The PDK used here is ASAP7 with modified .lib files: the timing, capacitance and power values were changed, while the .lef, .gds and wire RC files are unchanged. All results below are for the modified .lib, and differ from what the original PDK gives.

[src/rtl/ws2812_rx.sv]
// WS2812 single-wire receiver: decodes the first 24 bits after a latch into G/R/B bytes.
// Define WS2812_RX_FORWARD_EN to re-drive bits 25 onward on o_dout; otherwise o_dout is tied low.
module ws2812_rx #(
  parameter int CLK_FREQ  = 16000000,
  parameter int T_THRESH  = int'((64'(CLK_FREQ) * 64'd6) / 64'd10000000),
  parameter int T_GLITCH  = 2,
  parameter int LATCH_MIN = CLK_FREQ / 20000
) (
  input  logic       i_clk,
  input  logic       i_rst,
  input  logic       i_ws2812,
  output logic [7:0] o_green,
  output logic [7:0] o_red,
  output logic [7:0] o_blue,
  output logic       o_valid,
  output logic       o_dout,
  output logic       o_busy,
  output logic       o_err
);

  localparam int CW = $clog2(LATCH_MIN + 1);
  localparam logic [CW-1:0] THRESH_C = CW'(T_THRESH);
  localparam logic [CW-1:0] GLITCH_C = CW'(T_GLITCH);
  localparam logic [CW-1:0] LATCH_C  = CW'(LATCH_MIN);
  localparam logic [CW-1:0] HI_MAX   = '1;

  typedef enum logic [1:0] {SYNC, IDLE, CAPTURE, FORWARD} state_e;

  logic          sync1_q, sync2_q, line_q;
  logic          rise, fall, latch, stuck;
  state_e        state_q, state_d;
  logic [CW-1:0] hi_cnt_q, hi_cnt_d;
  logic [CW-1:0] lo_cnt_q, lo_cnt_d;
  logic [4:0]    bit_cnt_q, bit_cnt_d;
  logic [23:0]   shift_q, shift_d;
  logic          load_q, load_d;
  logic [7:0]    green_q, green_d, red_q, red_d, blue_q, blue_d;
  logic          valid_q, valid_d;
  logic          err_q, err_d;
  logic          busy_q, busy_d;

  // NOTE: every variable gets a default at the top of always_comb so no path can infer a latch.
  always_comb begin
    rise  = sync2_q & ~line_q;
    fall  = ~sync2_q & line_q;
    latch = (lo_cnt_q == LATCH_C);
    stuck = sync2_q && (hi_cnt_q == HI_MAX);

    // The rising-edge cycle is the first high cycle, so a fall sees hi_cnt equal to the high time.
    hi_cnt_d = hi_cnt_q;
    if (rise)
      hi_cnt_d = CW'(1);
    else if (sync2_q && (hi_cnt_q != HI_MAX))
      hi_cnt_d = hi_cnt_q + 1'b1;

    lo_cnt_d = lo_cnt_q;
    if (rise)
      lo_cnt_d = '0;
    else if (!sync2_q && (lo_cnt_q != LATCH_C))
      lo_cnt_d = lo_cnt_q + 1'b1;

    state_d   = state_q;
    bit_cnt_d = bit_cnt_q;
    shift_d   = shift_q;
    load_d    = 1'b0;
    err_d     = 1'b0;

    unique case (state_q)
      SYNC: begin
        if (latch) state_d = IDLE;
      end
      IDLE: begin
      end
      CAPTURE: begin
        if (latch) begin
          err_d     = (bit_cnt_q != 5'd0);
          state_d   = IDLE;
          bit_cnt_d = 5'd0;
        end else if (stuck) begin
          err_d     = 1'b1;
          state_d   = SYNC;
          bit_cnt_d = 5'd0;
        end else if (fall) begin
          if (hi_cnt_q < GLITCH_C) begin
            err_d     = 1'b1;
            state_d   = SYNC;
            bit_cnt_d = 5'd0;
          end else begin
            shift_d   = {shift_q[22:0], (hi_cnt_q >= THRESH_C)};
            bit_cnt_d = bit_cnt_q + 5'd1;
            if (bit_cnt_q == 5'd23) begin
              load_d  = 1'b1;
              state_d = FORWARD;
            end
          end
        end
      end
      FORWARD: begin
        if (latch) begin
          state_d   = IDLE;
          bit_cnt_d = 5'd0;
        end else if (stuck || (fall && (hi_cnt_q < GLITCH_C))) begin
          err_d     = 1'b1;
          state_d   = SYNC;
          bit_cnt_d = 5'd0;
        end
      end
      default: state_d = SYNC;
    endcase

    // A latch resolved above lands in IDLE first, so a coincident rise still opens a new frame.
    if ((state_d == IDLE) && rise) begin
      state_d   = CAPTURE;
      bit_cnt_d = 5'd0;
    end

    green_d = load_q ? shift_q[23:16] : green_q;
    red_d   = load_q ? shift_q[15:8]  : red_q;
    blue_d  = load_q ? shift_q[7:0]   : blue_q;
    valid_d = load_q;
    busy_d  = (state_d == CAPTURE) || (state_d == FORWARD);
  end

`ifdef WS2812_RX_FORWARD_EN
  logic dout_q, dout_d;
  always_comb dout_d = (state_d == FORWARD) & sync2_q;
  assign o_dout = dout_q;
`else
  assign o_dout = 1'b0;
`endif

  // NOTE: sequential state uses non-blocking assignments so every flop samples pre-edge values.
  always_ff @(posedge i_clk) begin
    if (i_rst) begin
      sync1_q   <= 1'b0;
      sync2_q   <= 1'b0;
      line_q    <= 1'b0;
      state_q   <= SYNC;
      hi_cnt_q  <= '0;
      lo_cnt_q  <= '0;
      bit_cnt_q <= 5'd0;
      shift_q   <= 24'd0;
      load_q    <= 1'b0;
      green_q   <= 8'd0;
      red_q     <= 8'd0;
      blue_q    <= 8'd0;
      valid_q   <= 1'b0;
      err_q     <= 1'b0;
      busy_q    <= 1'b0;
`ifdef WS2812_RX_FORWARD_EN
      dout_q    <= 1'b0;
`endif
    end else begin
      sync1_q   <= i_ws2812;
      sync2_q   <= sync1_q;
      line_q    <= sync2_q;
      state_q   <= state_d;
      hi_cnt_q  <= hi_cnt_d;
      lo_cnt_q  <= lo_cnt_d;
      bit_cnt_q <= bit_cnt_d;
      shift_q   <= shift_d;
      load_q    <= load_d;
      green_q   <= green_d;
      red_q     <= red_d;
      blue_q    <= blue_d;
      valid_q   <= valid_d;
      err_q     <= err_d;
      busy_q    <= busy_d;
`ifdef WS2812_RX_FORWARD_EN
      dout_q    <= dout_d;
`endif
    end
  end

  assign o_green = green_q;
  assign o_red   = red_q;
  assign o_blue  = blue_q;
  assign o_valid = valid_q;
  assign o_busy  = busy_q;
  assign o_err   = err_q;

endmodule
[config.mk]
export PLATFORM = asap7
export DESIGN_NAME = ws2812_rx
export DESIGN_NICKNAME = d
export VERILOG_FILES = /design/src/rtl/ws2812_rx.sv
export SDC_FILE = /design/constraint.sdc
export NUM_CORES = 1
export LEC_CHECK = 0
export ABC_AREA = 1
export ABC_CLOCK_PERIOD_IN_PS = 410
export BC_NLDM_LIB_FILES = /design/modified/asap7sc7p5t_AO_RVT_FF_nldm_211120.lib /design/modified/asap7sc7p5t_INVBUF_RVT_FF_nldm_220122.lib /design/modified/asap7sc7p5t_OA_RVT_FF_nldm_211120.lib /design/modified/asap7sc7p5t_SIMPLE_RVT_FF_nldm_211120.lib /design/modified/asap7sc7p5t_SEQ_RVT_FF_nldm_220123.lib
export BUFFER_PORTS_ARGS = -buffer_cell BUFx2_ASAP7_75t_R
export CELL_PAD_IN_SITES_DETAIL_PLACEMENT = 1
export CELL_PAD_IN_SITES_GLOBAL_PLACEMENT = 1
export CORE_MARGIN = 2.5
export CORE_UTILIZATION = 47
export CORNER = BC
export DETAILED_ROUTE_END_ITERATION = 8
export GPL_TIMING_DRIVEN = 1
export PLACE_DENSITY_LB_ADDON = 0.1
export SLEW_MARGIN = 10
export SYNTH_ARGS = -nofsm -noshare
export SYNTH_HDL_FRONTEND = slang
export SYNTH_SLANG_ARGS = --single-unit
[constraint.sdc]
# times in ps, capacitances in fF
create_clock -name i_clk -period 410 [get_ports i_clk]
set_clock_uncertainty 20 [all_clocks]
set_input_delay 41 -clock i_clk [delete_from_list [all_inputs] [get_ports i_clk]]
set_output_delay 41 -clock i_clk [all_outputs]
set_load 0.5 [all_outputs]
[asap7_excerpts/config.mk]
# From asap7/config.mk (excerpt)
# A value set with ?= is a default, which the design's own settings replace.
export DONT_USE_CELLS          = *x1p*_ASAP7* *xp*_ASAP7*
export DONT_USE_CELLS          += SDF* ICG*
export IO_PLACER_H             ?= M4
export IO_PLACER_V             ?= M5
export PLACE_DENSITY ?= 0.60
export MIN_ROUTING_LAYER       ?= M2
export MIN_CLK_ROUTING_LAYER   ?= M4
export MAX_ROUTING_LAYER       ?= M7
[asap7_excerpts/tech.lef]
# From asap7/lef/asap7_tech_1x_201209.lef (excerpt)
LAYER M2
  TYPE ROUTING ;
  DIRECTION HORIZONTAL ;
  WIDTH 0.018 ;
  PITCH 0.045 0.036 ;
END M2
LAYER M3
  TYPE ROUTING ;
  DIRECTION VERTICAL ;
  PITCH 0.036 ;
  WIDTH 0.018 ;
END M3
LAYER M4
  TYPE ROUTING ;
  DIRECTION HORIZONTAL ;
  PITCH 0.048 ;
  WIDTH 0.024 ;
END M4
LAYER M5
  TYPE ROUTING ;
  DIRECTION VERTICAL ;
  PITCH 0.048 ;
  WIDTH 0.024 ;
END M5
LAYER M6
  TYPE ROUTING ;
  DIRECTION HORIZONTAL ;
  PITCH 0.064 ;
  WIDTH 0.032 ;
END M6
LAYER M7
  TYPE ROUTING ;
  DIRECTION VERTICAL ;
  PITCH 0.064 ;
  WIDTH 0.032 ;
  TYPE ROUTING ;
  DIRECTION VERTICAL ;
END M7
# From asap7/lef/asap7sc7p5t_28_R_1x_220121a.lef (excerpt)
SITE asap7sc7p5t
  CLASS CORE ;
  SIZE 0.054 BY 0.270 ;
END asap7sc7p5t
[asap7_excerpts/setRC.tcl]
# From asap7/setRC.tcl (excerpt)
# Resistance in kohm and capacitance in fF, per um of wire. Final timing uses extracted values instead.
set_layer_rc -layer M2 -resistance 4.62311E-02 -capacitance 1.84542E-01
set_layer_rc -layer M3 -resistance 3.63251E-02 -capacitance 1.53955E-01
set_layer_rc -layer M4 -resistance 2.03083E-02 -capacitance 1.89434E-01
set_layer_rc -layer M5 -resistance 1.93005E-02 -capacitance 1.71593E-01
set_layer_rc -layer M6 -resistance 1.18619E-02 -capacitance 1.76146E-01
set_layer_rc -layer M7 -resistance 1.25311E-02 -capacitance 1.47030E-01
set_wire_rc -signal -resistance 3.23151E-02 -capacitance 1.73323E-01
set_wire_rc -clock -resistance 5.13971E-02 -capacitance 1.44549E-01
[asap7_excerpts/modified/cells.lib]
/* modified .lib: these are not the original PDK's values */
/* An excerpt, not the whole library; the values are the modified ones that the flow read. Cells:
   for some kinds of gate, the type with the most instances after synthesis. It also covers part of
   the worst setup path after synthesis. Some of that path's arcs have their delay table, with only
   the index points near the path's slews and loads. The other tables are samples, cut to their
   first index points. All files have the units and conditions of the first. Other cells, attributes
   and tables are omitted. */
/* /design/modified/asap7sc7p5t_AO_RVT_FF_nldm_211120.lib (modified) */
library (asap7sc7p5t_AO_RVT_FF_nldm_211120) {
  delay_model : table_lookup;
  capacitive_load_unit (1,ff);
  leakage_power_unit : "1pW";
  time_unit : "1ps";
  voltage_unit : "1V";
  input_threshold_pct_fall : 50;
  input_threshold_pct_rise : 50;
  nom_voltage : 0.77;
  output_threshold_pct_fall : 50;
  output_threshold_pct_rise : 50;
  slew_lower_threshold_pct_fall : 10;
  slew_lower_threshold_pct_rise : 10;
  slew_upper_threshold_pct_fall : 90;
  slew_upper_threshold_pct_rise : 90;
  lu_table_template (delay_template_7x7_x1) {
    variable_1 : input_net_transition;
    variable_2 : total_output_net_capacitance;
  }
  cell (AOI21x1_ASAP7_75t_R) {
    area : 0.11664;
    leakage_power () {
      value : 67.0579;
    }
    pin (Y) {
      direction : output;
      function : "(!A1 * !B) + (!A2 * !B)";
      max_capacitance : 23.04;
      timing () {
        related_pin : "A1";
        timing_sense : negative_unate;
        timing_type : combinational;
        cell_rise (delay_template_7x7_x1) {
          index_1 ("5, 10");
          index_2 ("0.36, 0.72");
          values ( \
            "8.11667, 9.52594", \
            "9.39536, 10.962" \
          );
        }
      }
    }
    pin (A1) {
      direction : input;
      capacitance : 1.07862;
      rise_capacitance : 1.06425;
      fall_capacitance : 1.07862;
    }
    pin (A2) {
      direction : input;
      capacitance : 0.9481;
      rise_capacitance : 0.947291;
      fall_capacitance : 0.9481;
    }
    pin (B) {
      direction : input;
      capacitance : 1.08021;
      rise_capacitance : 1.08021;
      fall_capacitance : 1.07804;
    }
  }
}
/* /design/modified/asap7sc7p5t_INVBUF_RVT_FF_nldm_220122.lib (modified) */
library (asap7sc7p5t_INVBUF_RVT_FF_nldm_211120) {
  lu_table_template (delay_template_7x7_x1) {
    variable_1 : input_net_transition;
    variable_2 : total_output_net_capacitance;
  }
  power_lut_template (power_template_7x7_x1) {
    variable_1 : input_transition_time;
    variable_2 : total_output_net_capacitance;
  }
  cell (BUFx2_ASAP7_75t_R) {
    area : 0.0729;
    leakage_power () {
      value : 60.0152;
    }
    pin (Y) {
      direction : output;
      function : "A";
      max_capacitance : 92.16;
    }
    pin (A) {
      direction : input;
      capacitance : 0.675139;
      rise_capacitance : 0.675139;
      fall_capacitance : 0.674746;
    }
  }
  cell (BUFx6f_ASAP7_75t_R) {
    area : 0.1458;
    pin (Y) {
      direction : output;
      function : "A";
      max_capacitance : 184.32;
      timing () {
        related_pin : "A";
        timing_sense : positive_unate;
        timing_type : combinational;
        cell_rise (delay_template_7x7_x1) {
          index_1 ("5, 10, 20, 40");
          index_2 ("2.88, 5.76, 11.52");
          values ( \
            "15.4278, 17.7721, 21.8258", \
            "17.6022, 19.9345, 23.9531", \
            "21.1008, 23.4601, 27.4961", \
            "25.8938, 28.3193, 32.4564" \
          );
        }
      }
    }
    pin (A) {
      direction : input;
      capacitance : 1.5598;
      rise_capacitance : 1.5598;
      fall_capacitance : 1.55566;
    }
  }
  cell (INVx1_ASAP7_75t_R) {
    area : 0.04374;
    leakage_power () {
      value : 28.3761;
    }
    pin (Y) {
      direction : output;
      function : "!A";
      max_capacitance : 46.08;
      internal_power () {
        related_pin : "A";
        rise_power (power_template_7x7_x1) {
          index_1 ("5, 10, 20");
          index_2 ("0.72, 1.44, 2.88");
          values ( \
            "0.235732, 0.242782, 0.248567", \
            "0.22697, 0.231213, 0.235507", \
            "0.23003, 0.231688, 0.233072" \
          );
        }
      }
    }
    pin (A) {
      direction : input;
      capacitance : 0.827296;
      rise_capacitance : 0.82725;
      fall_capacitance : 0.827296;
    }
  }
  cell (INVx5_ASAP7_75t_R) {
    area : 0.10206;
    pin (Y) {
      direction : output;
      function : "!A";
      max_capacitance : 184.32;
      timing () {
        related_pin : "A";
        timing_sense : negative_unate;
        timing_type : combinational;
        cell_rise (delay_template_7x7_x1) {
          index_1 ("10, 20");
          index_2 ("5.76, 11.52");
          values ( \
            "9.81232, 13.7149", \
            "12.8656, 17.8174" \
          );
        }
      }
    }
    pin (A) {
      direction : input;
      capacitance : 3.90639;
      rise_capacitance : 3.90639;
      fall_capacitance : 3.89878;
    }
  }
}
/* /design/modified/asap7sc7p5t_OA_RVT_FF_nldm_211120.lib (modified) */
library (asap7sc7p5t_OA_RVT_FF_nldm_211120) {
  lu_table_template (delay_template_7x7_x1) {
    variable_1 : input_net_transition;
    variable_2 : total_output_net_capacitance;
  }
  power_lut_template (power_template_7x7_x1) {
    variable_1 : input_transition_time;
    variable_2 : total_output_net_capacitance;
  }
  cell (OA21x2_ASAP7_75t_R) {
    area : 0.10206;
    leakage_power () {
      value : 124.313;
    }
    pin (Y) {
      direction : output;
      function : "(A1 * B) + (A2 * B)";
      max_capacitance : 92.16;
      internal_power () {
        related_pin : "B";
        when : "(!A1 * A2)";
        rise_power (power_template_7x7_x1) {
          index_1 ("5, 10");
          index_2 ("1.44, 2.88, 5.76");
          values ( \
            "0.344916, 0.360878, 0.378665", \
            "0.335544, 0.350446, 0.369179" \
          );
        }
      }
    }
    pin (A1) {
      direction : input;
      capacitance : 0.507053;
      rise_capacitance : 0.500298;
      fall_capacitance : 0.507053;
    }
    pin (A2) {
      direction : input;
      capacitance : 0.531762;
      rise_capacitance : 0.531762;
      fall_capacitance : 0.531705;
    }
    pin (B) {
      direction : input;
      capacitance : 0.521783;
      rise_capacitance : 0.521783;
      fall_capacitance : 0.515987;
    }
  }
  cell (OAI21x1_ASAP7_75t_R) {
    area : 0.11664;
    pin (Y) {
      direction : output;
      function : "(!A1 * !A2) + (!B)";
      max_capacitance : 46.08;
      timing () {
        related_pin : "A2";
        timing_sense : negative_unate;
        timing_type : combinational;
        cell_fall (delay_template_7x7_x1) {
          index_1 ("10, 20");
          index_2 ("0.72, 1.44, 2.88");
          values ( \
            "7.03989, 8.62288, 11.5487", \
            "8.36556, 10.1542, 13.3661" \
          );
        }
      }
    }
    pin (A1) {
      direction : input;
      capacitance : 1.01615;
      rise_capacitance : 1.01615;
      fall_capacitance : 1.00443;
    }
    pin (A2) {
      direction : input;
      capacitance : 0.884714;
      rise_capacitance : 0.88364;
      fall_capacitance : 0.884714;
    }
    pin (B) {
      direction : input;
      capacitance : 1.13069;
      rise_capacitance : 1.13018;
      fall_capacitance : 1.13069;
    }
  }
}
/* /design/modified/asap7sc7p5t_SIMPLE_RVT_FF_nldm_211120.lib (modified) */
library (asap7sc7p5t_SIMPLE_RVT_FF_nldm_250407) {
  lu_table_template (delay_template_7x7) {
    variable_1 : input_net_transition;
    variable_2 : total_output_net_capacitance;
  }
  cell (AND2x4_ASAP7_75t_R) {
    area : 0.1458;
    pin (Y) {
      direction : output;
      function : "(A * B)";
      max_capacitance : 184.32;
      timing () {
        related_pin : "A";
        timing_sense : positive_unate;
        timing_type : combinational;
        cell_rise (delay_template_7x7) {
          index_1 ("20, 40");
          index_2 ("2.88, 5.76, 11.52");
          values ( \
            "17.1721, 19.7361, 24.1687", \
            "19.6484, 22.2622, 26.7627" \
          );
        }
      }
    }
    pin (A) {
      direction : input;
      capacitance : 1.04931;
      rise_capacitance : 1.04931;
      fall_capacitance : 1.02828;
    }
    pin (B) {
      direction : input;
      capacitance : 1.01119;
      rise_capacitance : 1.00939;
      fall_capacitance : 1.01119;
    }
  }
  cell (AND3x1_ASAP7_75t_R) {
    area : 0.08748;
    cell_leakage_power : 40.6238;
    leakage_power () {
      value : 40.6238;
    }
    pin (Y) {
      direction : output;
      function : "(A * B * C)";
      max_capacitance : 46.08;
    }
    pin (A) {
      direction : input;
      capacitance : 0.607589;
      rise_capacitance : 0.606752;
      fall_capacitance : 0.607589;
    }
    pin (B) {
      direction : input;
      capacitance : 0.569576;
      rise_capacitance : 0.569576;
      fall_capacitance : 0.559187;
    }
    pin (C) {
      direction : input;
      capacitance : 0.600238;
      rise_capacitance : 0.600238;
      fall_capacitance : 0.589135;
    }
  }
  cell (NAND2x1_ASAP7_75t_R) {
    area : 0.08748;
    cell_leakage_power : 43.8137;
    leakage_power () {
      value : 43.8137;
    }
    pin (Y) {
      direction : output;
      function : "(!A) + (!B)";
      max_capacitance : 46.08;
      timing () {
        related_pin : "A";
        timing_sense : negative_unate;
        timing_type : combinational;
        cell_rise (delay_template_7x7) {
          index_1 ("5, 10");
          index_2 ("0.72, 1.44, 2.88");
          values ( \
            "13.3385, 16.7824, 23.4768", \
            "16.1576, 19.6221, 26.3621" \
          );
        }
      }
    }
    pin (A) {
      direction : input;
      capacitance : 0.895553;
      rise_capacitance : 0.895553;
      fall_capacitance : 0.867607;
    }
    pin (B) {
      direction : input;
      capacitance : 0.896856;
      rise_capacitance : 0.89552;
      fall_capacitance : 0.896856;
    }
  }
  cell (NOR2x1_ASAP7_75t_R) {
    area : 0.08748;
    cell_leakage_power : 38.992;
    leakage_power () {
      value : 38.992;
    }
    pin (Y) {
      direction : output;
      function : "(!A * !B)";
      max_capacitance : 46.08;
    }
    pin (A) {
      direction : input;
      capacitance : 1.1657;
      rise_capacitance : 1.12644;
      fall_capacitance : 1.1657;
    }
    pin (B) {
      direction : input;
      capacitance : 1.18148;
      rise_capacitance : 1.18148;
      fall_capacitance : 1.17939;
    }
  }
  cell (NOR2x2_ASAP7_75t_R) {
    area : 0.1458;
    pin (Y) {
      direction : output;
      function : "(!A * !B)";
      max_capacitance : 92.16;
      timing () {
        related_pin : "B";
        timing_sense : negative_unate;
        timing_type : combinational;
        cell_rise (delay_template_7x7) {
          index_1 ("40, 80");
          index_2 ("2.88, 5.76, 11.52");
          values ( \
            "25.0048, 34.6696, 49.7127", \
            "31.988, 44.6383, 64.4412" \
          );
        }
      }
    }
    pin (A) {
      direction : input;
      capacitance : 2.25589;
      rise_capacitance : 2.18149;
      fall_capacitance : 2.25589;
    }
    pin (B) {
      direction : input;
      capacitance : 2.38244;
      rise_capacitance : 2.38244;
      fall_capacitance : 2.37793;
    }
  }
  cell (OR4x1_ASAP7_75t_R) {
    area : 0.10206;
    cell_leakage_power : 57.3637;
    leakage_power () {
      value : 57.3637;
    }
    pin (Y) {
      direction : output;
      function : "(A) + (B) + (C) + (D)";
      max_capacitance : 46.08;
      timing () {
        related_pin : "A";
        timing_sense : positive_unate;
        timing_type : combinational;
        cell_rise (delay_template_7x7) {
          index_1 ("5, 10");
          index_2 ("0.72, 1.44, 2.88");
          values ( \
            "12.9891, 15.671, 20.7008", \
            "14.8451, 17.5302, 22.5746" \
          );
        }
      }
    }
    pin (A) {
      direction : input;
      capacitance : 0.617514;
      rise_capacitance : 0.617514;
      fall_capacitance : 0.616057;
    }
    pin (B) {
      direction : input;
      capacitance : 0.576826;
      rise_capacitance : 0.566015;
      fall_capacitance : 0.576826;
    }
    pin (C) {
      direction : input;
      capacitance : 0.575594;
      rise_capacitance : 0.563686;
      fall_capacitance : 0.575594;
    }
    pin (D) {
      direction : input;
      capacitance : 0.592616;
      rise_capacitance : 0.57967;
      fall_capacitance : 0.592616;
    }
  }
  cell (TIELOx1_ASAP7_75t_R) {
    area : 0.04374;
    cell_leakage_power : 1.09006;
    leakage_power () {
      value : 1.09006;
    }
    pin (L) {
      direction : output;
      function : "0";
    }
  }
  cell (XOR2x2_ASAP7_75t_R) {
    area : 0.16038;
    cell_leakage_power : 88.3232;
    leakage_power () {
      value : 88.3232;
    }
    pin (Y) {
      direction : output;
      function : "(A * !B) + (!A * B)";
      max_capacitance : 92.16;
      timing () {
        related_pin : "A";
        timing_sense : non_unate;
        timing_type : combinational;
        cell_rise (delay_template_7x7) {
          index_1 ("5, 10, 20");
          index_2 ("1.44, 2.88");
          values ( \
            "26.2874, 29.2294", \
            "27.9572, 30.9039", \
            "30.8613, 33.8104" \
          );
        }
      }
    }
    pin (A) {
      direction : input;
      capacitance : 1.16512;
      rise_capacitance : 1.0749;
      fall_capacitance : 1.16512;
    }
    pin (B) {
      direction : input;
      capacitance : 1.26564;
      rise_capacitance : 1.26564;
      fall_capacitance : 1.25798;
    }
  }
}
/* /design/modified/asap7sc7p5t_SEQ_RVT_FF_nldm_220123.lib (modified) */
library (asap7sc7p5t_SEQ_RVT_FF_nldm_220123) {
  lu_table_template (delay_template_7x7) {
    variable_1 : input_net_transition;
    variable_2 : total_output_net_capacitance;
  }
  power_lut_template (passive_power_template_7x1) {
    variable_1 : input_transition_time;
  }
  cell (DFFHQNx1_ASAP7_75t_R) {
    area : 0.2916;
    leakage_power () {
      value : 113.024;
    }
    pin (QN) {
      direction : output;
      function : "IQN";
      max_capacitance : 46.08;
      timing () {
        related_pin : "CLK";
        timing_sense : non_unate;
        timing_type : rising_edge;
        cell_fall (delay_template_7x7) {
          index_1 ("5, 10");
          index_2 ("1.44, 2.88, 5.76");
          values ( \
            "49.0309, 56.9447, 69.0829", \
            "51.1244, 59.0402, 71.177" \
          );
        }
      }
    }
    pin (CLK) {
      direction : input;
      capacitance : 0.584651;
      rise_capacitance : 0.579543;
      fall_capacitance : 0.584651;
      internal_power () {
        when : "(!D * !QN)";
        fall_power (passive_power_template_7x1) {
          index_1 ("5, 10, 20");
          values ( \
            "1.1606, 1.15123, 1.1429" \
          );
        }
      }
    }
    pin (D) {
      direction : input;
      capacitance : 0.695912;
      rise_capacitance : 0.695912;
      fall_capacitance : 0.693567;
    }
    ff (IQN,IQNN) {
      clocked_on : "CLK";
      next_state : "!D";
    }
  }
}
(results with the modified .lib)
After elaboration in Yosys (flattened, before gate mapping). Cells that the tools add are included.

Register bits: 82. Input bits: 3. Output and inout port bits: 28. Word-level logic and storage cells: 86.

Bitwise operators: 9. Add/sub/neg operators: 3. Equal/unequal tests: 12. Reductions and logical operators: 17. Mux-type cells: 27. Magnitude comparators: 2.

Operators by type and width (number): 2-to-1 mux 5 bit (6); adder 10 x 1 -> 10 bit (second input constant) (2); == test 10 bit (second input constant) (2); != test 10 bit (second input constant) (2); 2-to-1 mux 2 bit (9); greater-or-equal comparator 10 x 4 -> 1 bit (second input constant) (1); less-than comparator 10 x 2 -> 1 bit (second input constant) (1); one-hot mux 5 bit (2 select lines) (1); 2-to-1 mux 1 bit (9); == test 2 bit (second input constant) (4); NOT 1 bit (7); one-hot mux 2 bit (3 select lines) (1); OR reduction 6 bit (1); adder 5 x 1 -> 5 bit (second input constant) (1); == test 5 bit (second input constant) (1); logical AND 1 bit (5); AND reduction 5 bit (1); nonzero test 5 bit (1); != test 4 bit (second input constant) (1); nonzero test 2 bit (2); OR reduction 2 bit (2); != test 3 bit (second input constant) (1); AND reduction 3 bit (1); AND 1 bit (2); other kinds (5) (6).

Longest topological paths before layout.
Word-level depth: 12. Depth in mapped cells: 10.

Worst setup path after synthesis. OpenSTA, ideal clock, no wires.

Kind: register -> register. From: reg hi_cnt_q[0]. To: reg shift_q[23]. Arrival time: 254.4 ps. Cell stages (with the launch flop): 11. Buffers on the path: 2. Setup slack: 114.8 ps. Library setup time: 20.9 ps. Clock period less this slack: 295.2 ps. Path through: DFFHQNx1 > NOR2x2 > AND2x4 > AND4x1 > BUFx6f > NOR2x2 > AND2x4 > INVx5 > BUFx6f > OAI21x1 > INVx2.

Word-level cells in the longest chain between the ends: 4. Elaborated cells between the ends (all ways): 6.

RTL lines: start, declared (line 32) `logic [CW-1:0] hi_cnt_q, hi_cnt_d;`; start signal, assigned (line 158) `hi_cnt_q <= hi_cnt_d;`; branches (longest 3 deep; another with less-than comparator 10 x 2 -> 1 bit); AND reduction 5 bit (no source line) (*); end signal, assigned (line 161) `shift_q <= shift_d;`; end, declared (line 35) `logic [23:0] shift_q, shift_d;`.

Every way passes the cells marked *. A chain may end at the register's enable or synchronous reset.

Worst setup path after layout.
From: reg hi_cnt_q[1]. To: reg shift_q[23].

The elaborated chain is that of the path after synthesis.

The excerpt's cells in the synthesized netlist.
Cells by type: INVx1 (number 100, area of all instances 4.374 um^2); DFFHQNx1 (number 81, area of all instances 23.620 um^2); OA21x2 (number 79, area of all instances 8.063 um^2); OAI21x1 (number 49, area of all instances 5.715 um^2); AND3x1 (number 32, area of all instances 2.799 um^2); NOR2x1 (number 16, area of all instances 1.400 um^2); BUFx2 (number 13, area of all instances 0.948 um^2); NAND2x1 (number 12, area of all instances 1.050 um^2); AOI21x1 (number 11, area of all instances 1.283 um^2); XOR2x2 (number 6, area of all instances 0.962 um^2); BUFx6f (number 4, area of all instances 0.583 um^2); OR4x1 (number 4, area of all instances 0.408 um^2); AND2x4 (number 3, area of all instances 0.437 um^2); NOR2x2 (number 2, area of all instances 0.292 um^2); INVx5 (number 1, area of all instances 0.102 um^2); TIELOx1 (number 1, area of all instances 0.044 um^2); types not in the excerpt (10) (number 60, area of all instances 5.205 um^2); total (number 474, area of all instances 57.285 um^2).

Cell delays on the worst setup path before layout. OpenSTA, ideal clock, no wires.

Kind: register -> register. Launch clock arrival: 0.0 ps.

Arc by arc: DFFHQNx1 (arc CLK -> QN, transitions rise -> fall, input slew 0.0 ps, fanout 4, load 5.23 fF, cell delay 64.8 ps, arrival at the output 64.8 ps); NOR2x2 (arc B -> Y, transitions fall -> rise, input slew 49.0 ps, fanout 4, load 3.10 fF, cell delay 27.3 ps, arrival at the output 92.1 ps); AND2x4 (arc A -> Y, transitions rise -> rise, input slew 35.8 ps, fanout 5, load 3.54 fF, cell delay 19.7 ps, arrival at the output 111.8 ps); AND4x1 (arc A -> Y, transitions rise -> rise, input slew 10.0 ps, fanout 1, load 1.56 fF, cell delay 23.9 ps, arrival at the output 135.8 ps); BUFx6f (arc A -> Y, transitions rise -> rise, input slew 16.4 ps, fanout 7, load 6.81 fF, cell delay 22.9 ps, arrival at the output 158.7 ps); NOR2x2 (arc B -> Y, transitions rise -> fall, input slew 14.3 ps, fanout 2, load 1.64 fF, cell delay 13.5 ps, arrival at the output 172.3 ps); AND2x4 (arc A -> Y, transitions fall -> fall, input slew 22.9 ps, fanout 8, load 11.03 fF, cell delay 26.3 ps, arrival at the output 198.5 ps); INVx5 (arc A -> Y, transitions fall -> rise, input slew 17.5 ps, fanout 7, load 7.73 fF, cell delay 13.7 ps, arrival at the output 212.2 ps); BUFx6f (arc A -> Y, transitions rise -> rise, input slew 17.2 ps, fanout 10, load 8.84 fF, cell delay 24.6 ps, arrival at the output 236.9 ps); OAI21x1 (arc A2 -> Y, transitions rise -> fall, input slew 17.1 ps, fanout 1, load 1.60 fF, cell delay 10.1 ps, arrival at the output 246.9 ps); INVx2 (arc A -> Y, transitions fall -> rise, input slew 15.5 ps, fanout 1, load 0.70 fF, cell delay 7.4 ps, arrival at the output 254.4 ps).

Arrival time: 254.4 ps. Required time: 369.1 ps. Setup slack: 114.8 ps.

(results with the modified .lib)
==> flow_metrics.tcl <==
set metrics [dict create \
    status "finished clean" \
    ctsLongestPathBuffers 2 \
    rows 40 \
    wl_per_cell_um 1.68 \
    crit_chain "NOR2x2 > AND2x4 > AND4x1 > NOR2x2 > AND2x4 > INVx5 > AOI21x1 > OAI21x1 > INVx2" \
    worstPathMaxFanout 26 \
    grt_first_pass_wirelength_um 1640 \
    crit_slowest_cell "DFFHQNx1" \
    endpoint "shift_q[23]" \
    cpPeakStageDelay_ps 74 \
    drive_above_1_share_pct 36.0 \
    syn_area_per_cell_sq_um 0.121 \
    final_nets 508 \
    rsz0062_at_grt "no" \
    cts_tree "built" \
    final_cell_area_sq_um 62.2 \
    grt_pass1_vias 3548 \
    finalHoldViolations 0 \
    power_leakage_nw 34.4 \
    syn-num-nets 477 \
    tightest_slew_ps 133 \
    r2r_end "shift_q[23]" \
    layout_min_cycle_time_ps 324 \
    first_pass_iters 2 \
    crit_path_start "hi_cnt_q[1]" \
    numPortBuffers 29 \
    setup_viol_count_final 0 \
    clock-sinks 81 \
    finalCritPeriodShare_pct 79.0 \
    via_per_inst 6.10 \
    routed_wl_um 985 \
    grt_use_total_pct 4.73 \
    cts.htree.levels 3 \
    clk_pin_slew_ps 28 \
    numCtsBuffers 9 \
    clkLatencyLatePin_ps 71 \
    cp.arrival_ps 363 \
    r2r_start "hi_cnt_q[1]" \
    synth-seq-cells 81 \
    die_h_um 16.0 \
    fin_util_pct 52.5 \
    grt_overflow 0 \
    diodes 0 \
    worst_slew_margin_rel_pct 58.5 \
    ir_drop_mv 6.07 \
    hp-class "in -> reg" \
    initial_core_util_pct 48.4 \
    dpl_cell_area_sq_um 60.2 \
    die_w_um 16.0 \
    gp_congestion 0.549 \
    start_kind "register" \
    crit_path_end_kind "register" \
    dp_hpwl_um 752 \
    tns_ps 0 \
    grt_max_degree 48 \
    cts_setup_buffers 0 \
    regToRegSetupSlack_ps 86 \
    synthesis.area_sq_um 57.3 \
    drv_cap 0 \
    r2r_cells 9 \
    drc_errors 0 \
    core_sq_um 118 \
    vias 3585 \
    drt-initial-drc-count 52 \
    yosys_warnings 1 \
    clock-root-buffer "BUFx4" \
    syn_inst 474 \
    area_delta_synth_final_pct 8.53 \
    yosysSeqAreaShare_pct 41.2 \
    drv_slew 0 \
    cp.required_ps 450 \
    synth_cell_types 26 \
    power.density_nw_per_um2 12400 \
    path_class "reg -> reg" \
    ioPinCount 31 \
    antenna_left 0 \
    fmax_mhz 3090 \
    dieArea_sq_um 257 \
]
## state kept, by name, indices dropped and copies added, names as in the netlist
name,count
bit_cnt_q,5
hi_cnt_q,10
line_q,1
lo_cnt_q,10
load_q,1
o_blue,8
o_err,1
o_green,8
o_red,8
o_valid,1
shift_q,24
state_q,2
sync1_q,1
sync2_q,1
## critical path: cells and delay by family (launching register included)
kind	cells	cell delay, ps
DFF	1	74
AOI/OAI and AO/OA	2	34
and+or+nand+nor	5	137
buffers and inverters	2	38
## metal layers
layer / routed length (um) / share of wire (%) / GRT usage, % / up-vias
M5: 23 / 2.3 / 1.39 / 0
M2: 423 / 43 / 10.2 / 1924
M6: 0 / 0 / 0 / 0
M1: - / - / - / 1555
M4: 39 / 4.0 / 1.34 / 27
M7: 0 / 0 / 0 / -
M3: 499 / 51 / 9.90 / 79
## area by class of cell
type | count | area, sq um
clock buffer | 12 | 1.39
clock inverter | 2 | 0.146
fill | 877 | 56.2
inverter | 122 | 5.70
multi-input combinational | 252 | 26.1
sequential | 81 | 23.6
tap | 80 | 2.33
tie | 1 | 0.0437
timing repair buffer | 38 | 2.81
## Yosys cell counts (all sizes together)
cell type / number / share of area, %
NOR2: 18 / 3.0
OA211: 1 / 0.20
AO21: 10 / 1.5
AOI211: 1 / 0.31
AND3: 32 / 4.9
OA21: 79 / 14
AND5: 2 / 0.41
DFFHQN: 81 / 41
TIELO: 1 / 0.076
NAND2: 14 / 2.3
XOR2: 6 / 1.7
AOI21: 11 / 2.2
AND2: 19 / 3.2
INV: 122 / 10
OR5: 1 / 0.20
OR4: 4 / 0.71
OAI21: 49 / 10
BUF: 18 / 3.1
AND4: 5 / 0.89
## worst min path at each step
stage	startpoint	slack, ps	to	cells after the start
floorplan	i_ws2812	20	sync1_q	1
global placement	shift_q[23]	31	o_green[7]	1
detailed placement	shift_q[23]	32	o_green[7]	1
CTS	i_ws2812	9	sync1_q	5
global route	i_ws2812	11	sync1_q	5
finish	i_ws2812	13	sync1_q	5
## power by group
group / internal, mW / switching (mW)
combinational: 0.0236 / 0.0131
sequential: 0.474 / 0.00262
clock: 0.145 / 0.111
## cells in the final DEF, fill, tap and decap left out, types with 2 or more instances in the layout
| master | n |
|---|---|
| INVx1 | 100 |
| DFFHQNx1 | 81 |
| OA21x2 | 79 |
| OAI21x1 | 49 |
| BUFx2 | 37 |
| AND3x1 | 32 |
| INVx2 | 21 |
| AND2x2 | 16 |
| NOR2x1 | 16 |
| NAND2x1 | 12 |
| AOI21x1 | 11 |
| AO21x1 | 10 |
| BUFx4 | 9 |
| XOR2x2 | 6 |
| AND4x1 | 5 |
| OR4x1 | 4 |
| AND2x4 | 3 |
| BUFx3 | 3 |
| NOR2x2 | 2 |
| AND5x1 | 2 |
| NAND2x2 | 2 |
| INVx3 | 2 |
## stage by stage
step / hold slack [ps] / setup WS (ps) / power, mW / instances
2_1_floorplan: 20.3 / 115 / 0.529 / 474
3_3_place_gp: 30.7 / 94.2 / 0.530 / 568
3_5_place_dp: 32.1 / 86.4 / 0.530 / 568
4_1_cts: 9.32 / 88.3 / 0.773 / 588
5_1_grt: 11.0 / 71.0 / 0.783 / 588
6_report: 12.6 / 86.2 / 0.769 / 588
## what timing repair did
item / CTS / global route
resized for setup: 0 / 0
hold buffers: 6 / 0
hold endpoints to repair: 7 / 0
endpoints found under the setup margin: 0 / 0
## cell families (layout without fill, tap and decap cells)
| logic type | count (synthesis) | in the layout | share of synthesized area [%] |
|---|---|---|---|
| xor+xnor | 6 | 6 | 1.68 |
| compound gates | 151 | 151 | 28.3 |
| other cells | 1 | 1 | 0.0764 |
| buf+inv | 140 | 174 | 13.1 |
| simple gates | 95 | 95 | 15.6 |
| flops | 81 | 81 | 41.2 |
(Power assumes the default switching activity.)
